`src/rtl/mips_multicycle_ctrl.sv`:
```
// mips_multicycle_ctrl: multicycle FSM sequencing a shared ALU and RAM port.
// Drives all datapath strobes; MOV/MOC RAM handshake with a timeout watchdog.
module mips_multicycle_ctrl #(
  parameter int MEM_TIMEOUT = 15,
  parameter int CNT_W       = 4
) (
  input  logic        clk,
  input  logic        reset,
  input  logic [31:0] instr,
  input  logic        zero,
  input  logic        moc,
  output logic        mov,
  output logic        mem_rw,
  output logic        addr_sel,
  output logic        ir_load,
  output logic        pc_load,
  output logic [1:0]  pc_src,
  output logic        reg_dst,
  output logic        reg_write,
  output logic        alu_src,
  output logic        mem_to_reg,
  output logic [1:0]  alu_op,
  output logic [2:0]  state,
  output logic        fault
);

  typedef enum logic [2:0] {
    FETCH  = 3'd0,
    DECODE = 3'd1,
    EXEC   = 3'd2,
    MEM    = 3'd3,
    WB     = 3'd4,
    HALT   = 3'd7
  } state_t;

  localparam logic [5:0] OP_R    = 6'h00;
  localparam logic [5:0] OP_J    = 6'h02;
  localparam logic [5:0] OP_BEQ  = 6'h04;
  localparam logic [5:0] OP_BNE  = 6'h05;
  localparam logic [5:0] OP_ADDI = 6'h08;
  localparam logic [5:0] OP_LW   = 6'h23;
  localparam logic [5:0] OP_SW   = 6'h2B;

  state_t           stateQ;
  state_t           stateNext;
  logic [5:0]       opQ;
  logic [CNT_W-1:0] cntQ;
  logic             timeout;
  logic             unusedInstr;

  assign unusedInstr = ^instr[25:0];
  assign timeout     = (cntQ == CNT_W'(MEM_TIMEOUT)) && !moc;
  assign state       = stateQ;

  always_ff @(posedge clk or posedge reset) begin
    if (reset) begin
      stateQ <= FETCH;
      opQ    <= '0;
      cntQ   <= '0;
      fault  <= 1'b0;
    end else begin
      stateQ <= stateNext;
      if (stateQ == DECODE)
        opQ <= instr[31:26];
      if (stateNext != stateQ &&
          (stateNext == FETCH || stateNext == MEM))
        cntQ <= '0;
      else if (mov && !moc)
        cntQ <= cntQ + CNT_W'(1);
      if (stateNext == HALT)
        fault <= 1'b1;
    end
  end

  always_comb begin
    stateNext  = stateQ;
    mov        = 1'b0;
    mem_rw     = 1'b0;
    addr_sel   = 1'b0;
    ir_load    = 1'b0;
    pc_load    = 1'b0;
    pc_src     = 2'b00;
    reg_dst    = 1'b0;
    reg_write  = 1'b0;
    alu_src    = 1'b0;
    mem_to_reg = 1'b0;
    alu_op     = 2'b00;
    unique case (stateQ)
      FETCH: begin
        mov    = 1'b1;
        mem_rw = 1'b1;
        if (moc) begin
          ir_load   = 1'b1;
          pc_load   = 1'b1;
          stateNext = DECODE;
        end else if (timeout) begin
          stateNext = HALT;
        end
      end
      DECODE: begin
        case (instr[31:26])
          OP_J: begin
            pc_load   = 1'b1;
            pc_src    = 2'b10;
            stateNext = FETCH;
          end
          OP_R, OP_LW, OP_SW,
          OP_BEQ, OP_BNE, OP_ADDI:
            stateNext = EXEC;
          default:
            stateNext = FETCH;
        endcase
      end
      EXEC: begin
        case (opQ)
          OP_R: begin
            alu_op    = 2'b10;
            stateNext = WB;
          end
          OP_BEQ, OP_BNE: begin
            alu_op    = 2'b01;
            pc_src    = 2'b01;
            pc_load   = (opQ == OP_BEQ) ? zero : !zero;
            stateNext = FETCH;
          end
          OP_ADDI: begin
            alu_src   = 1'b1;
            stateNext = WB;
          end
          default: begin
            alu_src   = 1'b1;
            stateNext = MEM;
          end
        endcase
      end
      MEM: begin
        mov      = 1'b1;
        addr_sel = 1'b1;
        mem_rw   = (opQ == OP_LW);
        if (moc)
          stateNext = (opQ == OP_LW) ? WB : FETCH;
        else if (timeout)
          stateNext = HALT;
      end
      WB: begin
        reg_write  = 1'b1;
        reg_dst    = (opQ == OP_R);
        mem_to_reg = (opQ == OP_LW);
        stateNext  = FETCH;
      end
      HALT:
        stateNext = HALT;
      default:
        stateNext = FETCH;
    endcase
    // Strobes must be dead while reset is held, even though FETCH is the reset state
    if (reset) begin
      mov        = 1'b0;
      mem_rw     = 1'b0;
      addr_sel   = 1'b0;
      ir_load    = 1'b0;
      pc_load    = 1'b0;
      pc_src     = 2'b00;
      reg_dst    = 1'b0;
      reg_write  = 1'b0;
      alu_src    = 1'b0;
      mem_to_reg = 1'b0;
      alu_op     = 2'b00;
    end
  end

endmodule

```
`config.mk`:
```
export PLATFORM = ihp-sg13g2
export DESIGN_NAME = mips_multicycle_ctrl
export DESIGN_NICKNAME = d
export VERILOG_FILES = /design/src/rtl/mips_multicycle_ctrl.sv
export SDC_FILE = /design/constraint.sdc
export NUM_CORES = 1
export LEC_CHECK = 0
export ABC_AREA = 0
export BUFFER_PORTS_ARGS = -buffer_cell sg13g2_buf_2
export CORE_AREA = 20 20 85 88
export DETAILED_ROUTE_END_ITERATION = 16
export DIE_AREA = 0 0 105 108
export GPL_TIMING_DRIVEN = 0
export PLACE_DENSITY = 0.73
export SETUP_SLACK_MARGIN = 0.5
export SLEW_MARGIN = 20
export SYNTH_ARGS = -nofsm -noshare
export SYNTH_HDL_FRONTEND = slang
export SYNTH_SLANG_ARGS = --single-unit
```
`constraint.sdc`:
```
create_clock -name clk -period 1 [get_ports clk]
set_input_delay 0.2 -clock clk [delete_from_list [all_inputs] [get_ports clk]]
set_output_delay 0.2 -clock clk [all_outputs]
set_load 0.01 [all_outputs]
```
`ihp-sg13g2_excerpts/config.mk`:
```
# From ihp-sg13g2/config.mk (excerpt)
# A value set with ?= is a default, which the design's own settings replace.
export DONT_USE_CELLS += \
sg13g2_lgcp_1 \
sg13g2_sighold \
sg13g2_slgcp_1 \
sg13g2_dfrbp_2
export IO_PLACER_V ?= Metal2
export IO_PLACER_H ?= Metal3
export MIN_ROUTING_LAYER    ?= Metal2
export MAX_ROUTING_LAYER    ?= Metal5
```
`ihp-sg13g2_excerpts/tech.lef`:
```
# From ihp-sg13g2/lef/sg13g2_tech.lef (excerpt)
LAYER Metal2
  TYPE ROUTING ;
  DIRECTION VERTICAL ;
  PITCH 0.48 ;
  WIDTH 0.20 ;
END Metal2
LAYER Metal3
  TYPE ROUTING ;
  DIRECTION HORIZONTAL ;
  PITCH 0.42 ;
  WIDTH 0.20 ;
END Metal3
LAYER Metal4
  TYPE ROUTING ;
  DIRECTION VERTICAL ;
  PITCH 0.48 ;
  WIDTH 0.20 ;
END Metal4
LAYER Metal5
  TYPE ROUTING ;
  DIRECTION HORIZONTAL ;
  PITCH 0.42 ;
  WIDTH 0.20 ;
END Metal5
# From ihp-sg13g2/lef/sg13g2_stdcell.lef (excerpt)
SITE CoreSite
  CLASS CORE ;
  SIZE 0.48 BY 3.78 ;
END CoreSite
```
`ihp-sg13g2_excerpts/setRC.tcl`:
```
# From ihp-sg13g2/setRC.tcl (excerpt)
# kohm/um and pF/um, for estimates until the routed wires are extracted.
set_layer_rc -layer Metal2 -resistance 2.53519E-03 -capacitance 1.69121E-04
set_layer_rc -layer Metal3 -resistance 1.54329E-03 -capacitance 1.82832E-04
set_layer_rc -layer Metal4 -resistance 6.31424E-04 -capacitance 1.66454E-04
set_layer_rc -layer Metal5 -resistance 6.84051E-04 -capacitance 8.57431E-05
set_wire_rc -signal -resistance 2.07259E-03 -capacitance 1.73072E-04
set_wire_rc -clock -resistance 2.48603E-03 -capacitance 1.44812E-04
```
`ihp-sg13g2_excerpts/cells.lib`:
```
/* Parts of the Liberty data used for synthesis and timing (excerpt, values as in the source). It
   holds, for a selection of cell families, the type with the most instances after synthesis. It
   also covers part of the worst setup path after synthesis. Some of that path's arcs have their
   delay table, in full. Everything else is left out. */
/* ihp-sg13g2/lib/sg13g2_stdcell_typ_1p20V_25C.lib */
library (sg13g2_stdcell_typ_1p20V_25C) {
  delay_model : table_lookup;
  capacitive_load_unit (1,pf);
  leakage_power_unit : "1pW";
  time_unit : "1ns";
  voltage_unit : "1V";
  nom_temperature : 25;
  nom_voltage : 1.2;
  operating_conditions (sg13g2_stdcell_typ_1p20V_25C) {
    process : 1;
    temperature : 25;
    voltage : 1.2;
  }
  lu_table_template (TIMING_DELAY_7x7ds1) {
    variable_1 : input_net_transition;
    variable_2 : total_output_net_capacitance;
  }
  cell (sg13g2_a21oi_1) {
    area : 9.072;
    cell_leakage_power : 114.477;
    pin (Y) {
      direction : "output";
      function : "!((A1*A2)+B1)";
      max_capacitance : 0.3;
    }
    pin (A1) {
      direction : "input";
      capacitance : 0.00301392;
      rise_capacitance : 0.00298592;
      fall_capacitance : 0.00304192;
    }
    pin (A2) {
      direction : "input";
      capacitance : 0.00304949;
      rise_capacitance : 0.00309582;
      fall_capacitance : 0.00300316;
    }
    pin (B1) {
      direction : "input";
      capacitance : 0.00287829;
      rise_capacitance : 0.0029488;
      fall_capacitance : 0.00280779;
    }
  }
  cell (sg13g2_dfrbpq_1) {
    area : 48.9888;
    cell_leakage_power : 510.516;
    pin (Q) {
      direction : "output";
      function : "IQ";
      max_capacitance : 0.3;
      timing () {
        related_pin : "CLK";
        timing_sense : non_unate;
        timing_type : rising_edge;
        cell_fall (TIMING_DELAY_7x7ds1) {
          index_1 ("0.0186, 0.0966, 0.174, 0.3294, 0.6408, 1.263, 2.5074");
          index_2 ("0.001, 0.0234, 0.039, 0.0648, 0.108, 0.18, 0.3");
          values ( \
            "0.154285, 0.209118, 0.243731, 0.300859, 0.396453, 0.555453, 0.820278", \
            "0.191894, 0.246853, 0.281603, 0.338701, 0.434144, 0.593605, 0.857955", \
            "0.217177, 0.272107, 0.306819, 0.363899, 0.459339, 0.618299, 0.883161", \
            "0.253708, 0.308658, 0.343414, 0.400468, 0.495945, 0.654813, 0.919667", \
            "0.304544, 0.359502, 0.394272, 0.451322, 0.546755, 0.705678, 0.97054", \
            "0.373717, 0.428682, 0.463415, 0.520528, 0.615938, 0.774976, 1.03977", \
            "0.460282, 0.51517, 0.549932, 0.607023, 0.702482, 0.861511, 1.12629" \
          );
        }
      }
    }
    pin (CLK) {
      direction : "input";
      capacitance : 0.00276968;
      rise_capacitance : 0.00296935;
      fall_capacitance : 0.00253673;
    }
    pin (D) {
      direction : "input";
      capacitance : 0.00141962;
      rise_capacitance : 0.00140953;
      fall_capacitance : 0.00142972;
    }
    pin (RESET_B) {
      direction : "input";
      capacitance : 0.00508666;
      rise_capacitance : 0.00509659;
      fall_capacitance : 0.00507838;
    }
    ff (IQ,IQN) {
      clear : "RESET_B'";
      clocked_on : "CLK";
      next_state : "D";
    }
  }
  cell (sg13g2_inv_1) {
    area : 5.4432;
    cell_leakage_power : 63.0032;
    pin (Y) {
      direction : "output";
      function : "!(A)";
      max_capacitance : 0.3;
    }
    pin (A) {
      direction : "input";
      capacitance : 0.00286745;
      rise_capacitance : 0.0029192;
      fall_capacitance : 0.00281571;
    }
  }
  cell (sg13g2_nand2_1) {
    area : 7.2576;
    cell_leakage_power : 81.2456;
    pin (Y) {
      direction : "output";
      function : "!(A*B)";
      max_capacitance : 0.3;
    }
    pin (A) {
      direction : "input";
      capacitance : 0.00288593;
      rise_capacitance : 0.00292764;
      fall_capacitance : 0.00284422;
    }
    pin (B) {
      direction : "input";
      capacitance : 0.00297812;
      rise_capacitance : 0.00309603;
      fall_capacitance : 0.0028602;
    }
  }
  cell (sg13g2_nand4_1) {
    area : 10.8864;
    pin (Y) {
      direction : "output";
      function : "!(A*B*C*D)";
      max_capacitance : 0.3;
      timing () {
        related_pin : "D";
        timing_sense : negative_unate;
        timing_type : combinational;
        cell_fall (TIMING_DELAY_7x7ds1) {
          index_1 ("0.0186, 0.0966, 0.174, 0.3294, 0.6408, 1.263, 2.5074");
          index_2 ("0.001, 0.0234, 0.039, 0.0648, 0.108, 0.18, 0.3");
          values ( \
            "0.0829563, 0.26089, 0.383439, 0.585524, 0.924268, 1.4886, 2.429", \
            "0.108794, 0.289985, 0.412895, 0.615797, 0.954387, 1.51909, 2.45905", \
            "0.1265, 0.313436, 0.436884, 0.639755, 0.978807, 1.54337, 2.48389", \
            "0.15249, 0.354015, 0.480567, 0.684932, 1.02435, 1.58912, 2.53059", \
            "0.187634, 0.422377, 0.557601, 0.77073, 1.11463, 1.68012, 2.62139", \
            "0.228723, 0.531543, 0.685669, 0.918641, 1.28188, 1.86062, 2.80524", \
            "0.284925, 0.693449, 0.885356, 1.15815, 1.56272, 2.18255, 3.1595" \
          );
        }
      }
    }
    pin (A) {
      direction : "input";
      capacitance : 0.00287103;
      rise_capacitance : 0.00290247;
      fall_capacitance : 0.00283958;
    }
    pin (B) {
      direction : "input";
      capacitance : 0.00301034;
      rise_capacitance : 0.00310698;
      fall_capacitance : 0.00291369;
    }
    pin (C) {
      direction : "input";
      capacitance : 0.00302907;
      rise_capacitance : 0.00313842;
      fall_capacitance : 0.00291972;
    }
    pin (D) {
      direction : "input";
      capacitance : 0.00299934;
      rise_capacitance : 0.00312127;
      fall_capacitance : 0.00287742;
    }
  }
  cell (sg13g2_nor2_1) {
    area : 7.2576;
    cell_leakage_power : 82.9235;
    pin (Y) {
      direction : "output";
      function : "!(A+B)";
      max_capacitance : 0.3;
    }
    pin (A) {
      direction : "input";
      capacitance : 0.00304068;
      rise_capacitance : 0.00301218;
      fall_capacitance : 0.00306918;
    }
    pin (B) {
      direction : "input";
      capacitance : 0.00291906;
      rise_capacitance : 0.00299277;
      fall_capacitance : 0.00284534;
    }
  }
  cell (sg13g2_nor4_2) {
    area : 21.7728;
    pin (Y) {
      direction : "output";
      function : "!(A+B+C+D)";
      max_capacitance : 0.6;
      timing () {
        related_pin : "D";
        timing_sense : negative_unate;
        timing_type : combinational;
        cell_rise (TIMING_DELAY_7x7ds1) {
          index_1 ("0.0186, 0.0966, 0.174, 0.3294, 0.6408, 1.263, 2.5074");
          index_2 ("0.001, 0.0468, 0.078, 0.1296, 0.216, 0.36, 0.6");
          values ( \
            "0.0622659, 0.339914, 0.524625, 0.829638, 1.33947, 2.18925, 3.60652", \
            "0.0865372, 0.365531, 0.550956, 0.856861, 1.36738, 2.21835, 3.6346", \
            "0.10441, 0.392836, 0.578081, 0.88404, 1.39485, 2.24543, 3.66182", \
            "0.129409, 0.45039, 0.636735, 0.941819, 1.453, 2.30386, 3.72115", \
            "0.166101, 0.55329, 0.753328, 1.06395, 1.57442, 2.42375, 3.84058", \
            "0.220015, 0.705173, 0.942359, 1.28658, 1.81679, 2.66525, 4.07752", \
            "0.301002, 0.919793, 1.21571, 1.63282, 2.23821, 3.14494, 4.57077" \
          );
        }
      }
    }
    pin (A) {
      direction : "input";
      capacitance : 0.00575888;
      rise_capacitance : 0.00569235;
      fall_capacitance : 0.0058254;
    }
    pin (B) {
      direction : "input";
      capacitance : 0.00571716;
      rise_capacitance : 0.00569981;
      fall_capacitance : 0.0057345;
    }
    pin (C) {
      direction : "input";
      capacitance : 0.00567206;
      rise_capacitance : 0.00570015;
      fall_capacitance : 0.00564397;
    }
    pin (D) {
      direction : "input";
      capacitance : 0.00553397;
      rise_capacitance : 0.00571868;
      fall_capacitance : 0.00534926;
    }
  }
}
```
-- Use of the excerpt's cells after synthesis
- instances and area (library cell ; count ; total area (um^2)):
    dfrbpq_1 ; 14 ; 685.8
    nor2_1 ; 10 ; 72.6
    inv_1 ; 8 ; 43.5
    a21oi_1 ; 7 ; 63.5
    nand2_1 ; 7 ; 50.8
    nand4_1 ; 3 ; 32.7
    nor4_2 ; 1 ; 21.8
    types not in the excerpt (22) ; 57 ; 684.0
    all cells ; 107 ; 1654.7

-- Worst setup path after synthesis, arc by arc
OpenSTA, ideal clock, no wires.
- kind: flip-flop to flip-flop
- clock arrival at the launching flip-flop: 0.0000 ns
- arc by arc (library cell ; arc ; transitions ; slew at the input (ns) ; output load (pF) ; arc delay (ns) ; arrival at the output (ns)):
    dfrbpq_1 ; CLK -> Q ; rise -> fall ; 0.0000 ; 0.0184 ; 0.1879 ; 0.1879
    buf_8 ; A -> X ; fall -> fall ; 0.0644 ; 0.0299 ; 0.0952 ; 0.2831
    xor2_1 ; B -> X ; fall -> fall ; 0.0282 ; 0.0054 ; 0.0967 ; 0.3798
    nor4_2 ; D -> Y ; fall -> rise ; 0.0642 ; 0.0144 ; 0.1581 ; 0.5378
    nand4_1 ; D -> Y ; rise -> fall ; 0.1836 ; 0.0050 ; 0.1621 ; 0.7000
    xor2_1 ; B -> X ; fall -> fall ; 0.1017 ; 0.0028 ; 0.1186 ; 0.8186
    a21oi_1 ; B1 -> Y ; fall -> rise ; 0.0525 ; 0.0014 ; 0.0586 ; 0.8772
- arrival: 0.8772 ns
- data required time: 0.8762 ns
- path slack: -0.0009 ns

==> results.tsv <==
stage	metric	value	unit
layout	drive_gt1_share	44.2	%
clock_network	cts-hold-fix-buffers	0	
clock_network	cts_root_buf	buf_2	
timing	fmax	842	MHz
layout	nNetsFinal	218	
synthesis	synth_xor_area_share	5.26	%
floorplanning	die_w	105	um
global_routing	groute.layer.metal2.usage	15.2	%
layout	n_antenna_cell	0	
worst_setup_path	start_kind	register	
synthesis	ys_seq_elements	14	
floorplanning	chipHeight	108	um
timing	setup_ws	-0.188	ns
worst_setup_path	r2r_cells	9	
floorplanning	core_area	4160	sq um
min_path	hp-class	in2reg	
clock_network	clk_latency	0.18	ns
timing	slew_violations	0	
drt	wl_per_cell	25.7	um
global_routing	grt-ovfl-total	0	
global_routing	antenna_found_initial	0	
place	dp_hpwl	2.90	mm
global_routing	grt_use_metal4	0.167	%
timing	min_period	1.19	ns
run_status	outcome	finished with violations	
synthesis	syn_inst	107	
worst_setup_path	crit_chain	nor2b_2 > buf_2 > nand2_2 > nor2_2 > a221oi_1 > inv_1 > buf_2	
synthesis	synth_cell_types	29	
power	power_density	1070	nW/um^2
synthesis	synth_compound_area_share	9.86	%
worst_setup_path	slowest_delay	0.22	ns
min_path	hold_end	opQ[4]	
min_path	holdPathStages	2	
worst_setup_path	r2r-start	state[2]	
timing	worst_slew_margin_rel	91.3	%
power	peakVddDrop	0.0101	V
place	io_buffers	26	
timing	clock_skew	0.00354	ns
synthesis	synth_fp_nets	143	
synthesis	syn-cell-area	1650	sq um
synthesis	ys_warn_count	1	
synthesis	synth_comb_area_leader	simple AND/OR/NAND/NOR gates	
drt	via_per_inst	5.97	
place	place_area	2010	sq um
timing	drv_fanout	0	
run_status	violations	negative setup slack	
global_routing	track_usage	5.43	%
worst_setup_path	critical_path.most_common_cell	buf_2	
global_routing	grt_pass1_wl	6.93	mm
place	dp_slack	-0.459	ns
layout	utilization	61.4	%
worst_setup_path	cp-end-kind	output pin	
floorplanning	dieArea	11300	sq um
layout	syn_to_final_growth	54.6	%
worst_setup_path	reg2reg_to	opQ[3]	
clock_network	cts_buffer_depth	2	
drt	remaining_drc_errors	0	
worst_setup_path	rrSetupSlack	-0.15	ns
synthesis	ys.flop_type	dfrbpq_1	
floorplanning	tapCellCount	0	
global_routing	grt_max_degree	9	
timing	fin_crit_sh	119	%
timing	timing.hold.ws	0.215	ns
power	p_leak	0.121	uW
clock_network	cts_max_level	1	
worst_setup_path	crit_arrival	0.99	ns
min_path	hold_path.startpoint	instr[30]	
timing	setup-tns-final	-3.41	ns
synthesis	seq_area_frac_synth	41.4	%
layout	n_fill_cell	217	
drt	drt-initial-drc-count	202	
timing	worst_pin_slew	0.219	ns
worst_setup_path	critPathKind	reg2out	
floorplanning	pin_count	53	
drt	route.vias.total	1080	
timing	hold_viol	0	
timing	rsz0062_at_grt	true	
synthesis	synthMuxAreaShare	6.58	%
worst_setup_path	critPathRequiredTime	0.80	ns
flow_run	maxCapViolCount	0	
global_routing	gr-usage-metal3	7.25	%
place	finalWeightedCongestion	0.535	
drt	detail-route-antenna-nets	0	
synthesis	avgSynthCellArea	15.5	sq um
layout	multi_input_comb_area	1010	sq um
synthesis	synth_simple_gate_area_share	32.3	%
clock_network	clkTransAtPathRegs	0.08	ns
layout	stdcell_area	2560	sq um
drt	drt_wl_total	4.65	mm
floorplanning	start_util	39.7	%
timing	finalSetupViolations	26	
layout	seqCellArea	700	sq um
global_routing	busiest_layer	Metal2	
clock_network	clock_sinks	14	
clock_network	cts_tree	built	
worst_setup_path	slowest_stage	dfrbpq_2	
floorplanning	row_count	17	
worst_setup_path	worstPathMaxFanout	3	
clock_network	cts_buffers	3	
drt	dr.pass1.iters	5	
global_routing	grt_pass1_vias	1056	
## power breakdown
group / total [uW] / internal, uW / switching [uW]
Combinational: 1360 / 761 / 595
Sequential: 1190 / 1030 / 158
Clock: 193 / 71.8 / 121
Total: 2730 / 1860 / 874
## worst max-delay path by stage
stage / from / endpoint / slack (ns) / cells after the start
after global placement: reset / mem_rw / -0.11 / 6
after detailed placement: reset / mem_rw / -0.46 / 8
after floorplan: state[0] / cntQ[3] / 0.02 / 6
after global routing: opQ[3] / pc_load / -0.26 / 6
final: opQ[2] / pc_load / -0.19 / 7
after CTS: state[2] / pc_load / -0.16 / 7
## per-stage QoR
| stage | std cells | power (uW) |
|---|---|---|
| after detailed placement | 137 | 2030 |
| after global routing | 181 | 2860 |
| final | 181 | 2730 |
| after floorplan | 107 | 1780 |
| after global placement | 133 | 2000 |
| after CTS | 176 | 2550 |
## per-layer routing
layer / wire, um / part of all wire (%)
Metal2: 2730 / 59
Metal3: 1670 / 36
Metal4: 257 / 5.5
Metal5: 0 / 0
## cells in the final DEF, fill, tap and decap left out, drive strengths merged
cell type,n
xor2,5
and2,6
inv,8
a21oi,7
a22oi,2
nand4,3
and3,1
nand2b,5
mux2,6
dfrbpq,14
nor3,7
nand2,7
nand3b,3
nor2,11
or4,1
nor2b,4
nor4,3
o21ai,4
and4,1
buf,76
a21o,1
xnor2,1
a221oi,2
nand3,3
## state kept, by name (all words and copies together) (netlist names)
register / count
opQ: 6
state: 3
cntQ: 4
fault: 1
## cell families (layout without fill, tap and decap cells)
group | count (synthesis) | in the layout
xor+xnor | 6 | 6
flops | 14 | 14
compound gates | 16 | 16
simple gates | 55 | 55
buf+inv | 10 | 84
mux | 6 | 6
## critical path, delay by kind of cell, from the launching register on
family	cells	cell delay [ns]
simple gates	3	0.28
buf+inv	3	0.23
flops	1	0.22
compound gates	1	0.08
## cells in the mapped netlist, drive strengths merged (4+ instances only)
cell	instances	area (sq um)
nor3	7	78.0
nand2	7	50.8
nor2b	4	39.9
a21oi	7	63.5
mux2	6	109
o21ai	4	36.3
inv	8	43.5
xor2	5	72.6
dfrbpq	14	686
nand2b	5	45.4
nor2	11	83.5
and2	6	54.4
## cell type report
cell class / count / share of cell area, %
clock buffers: 4 / 1.35
repair buffers: 70 / 28.7
multi-input cells: 83 / 39.4
plain buffers: 2 / 1.28
inverters: 8 / 1.84
flip-flops and latches: 14 / 27.4
## timing repair
action                                  in CTS  in global routing
pin swaps                                    9                  9
endpoints found under the setup margin      45                 31
setup buffers                               35                  5
hold endpoints to repair                     0                  0
gates resized for setup                     25                 12
No activity file was read; power rests on OpenSTA's default activity.
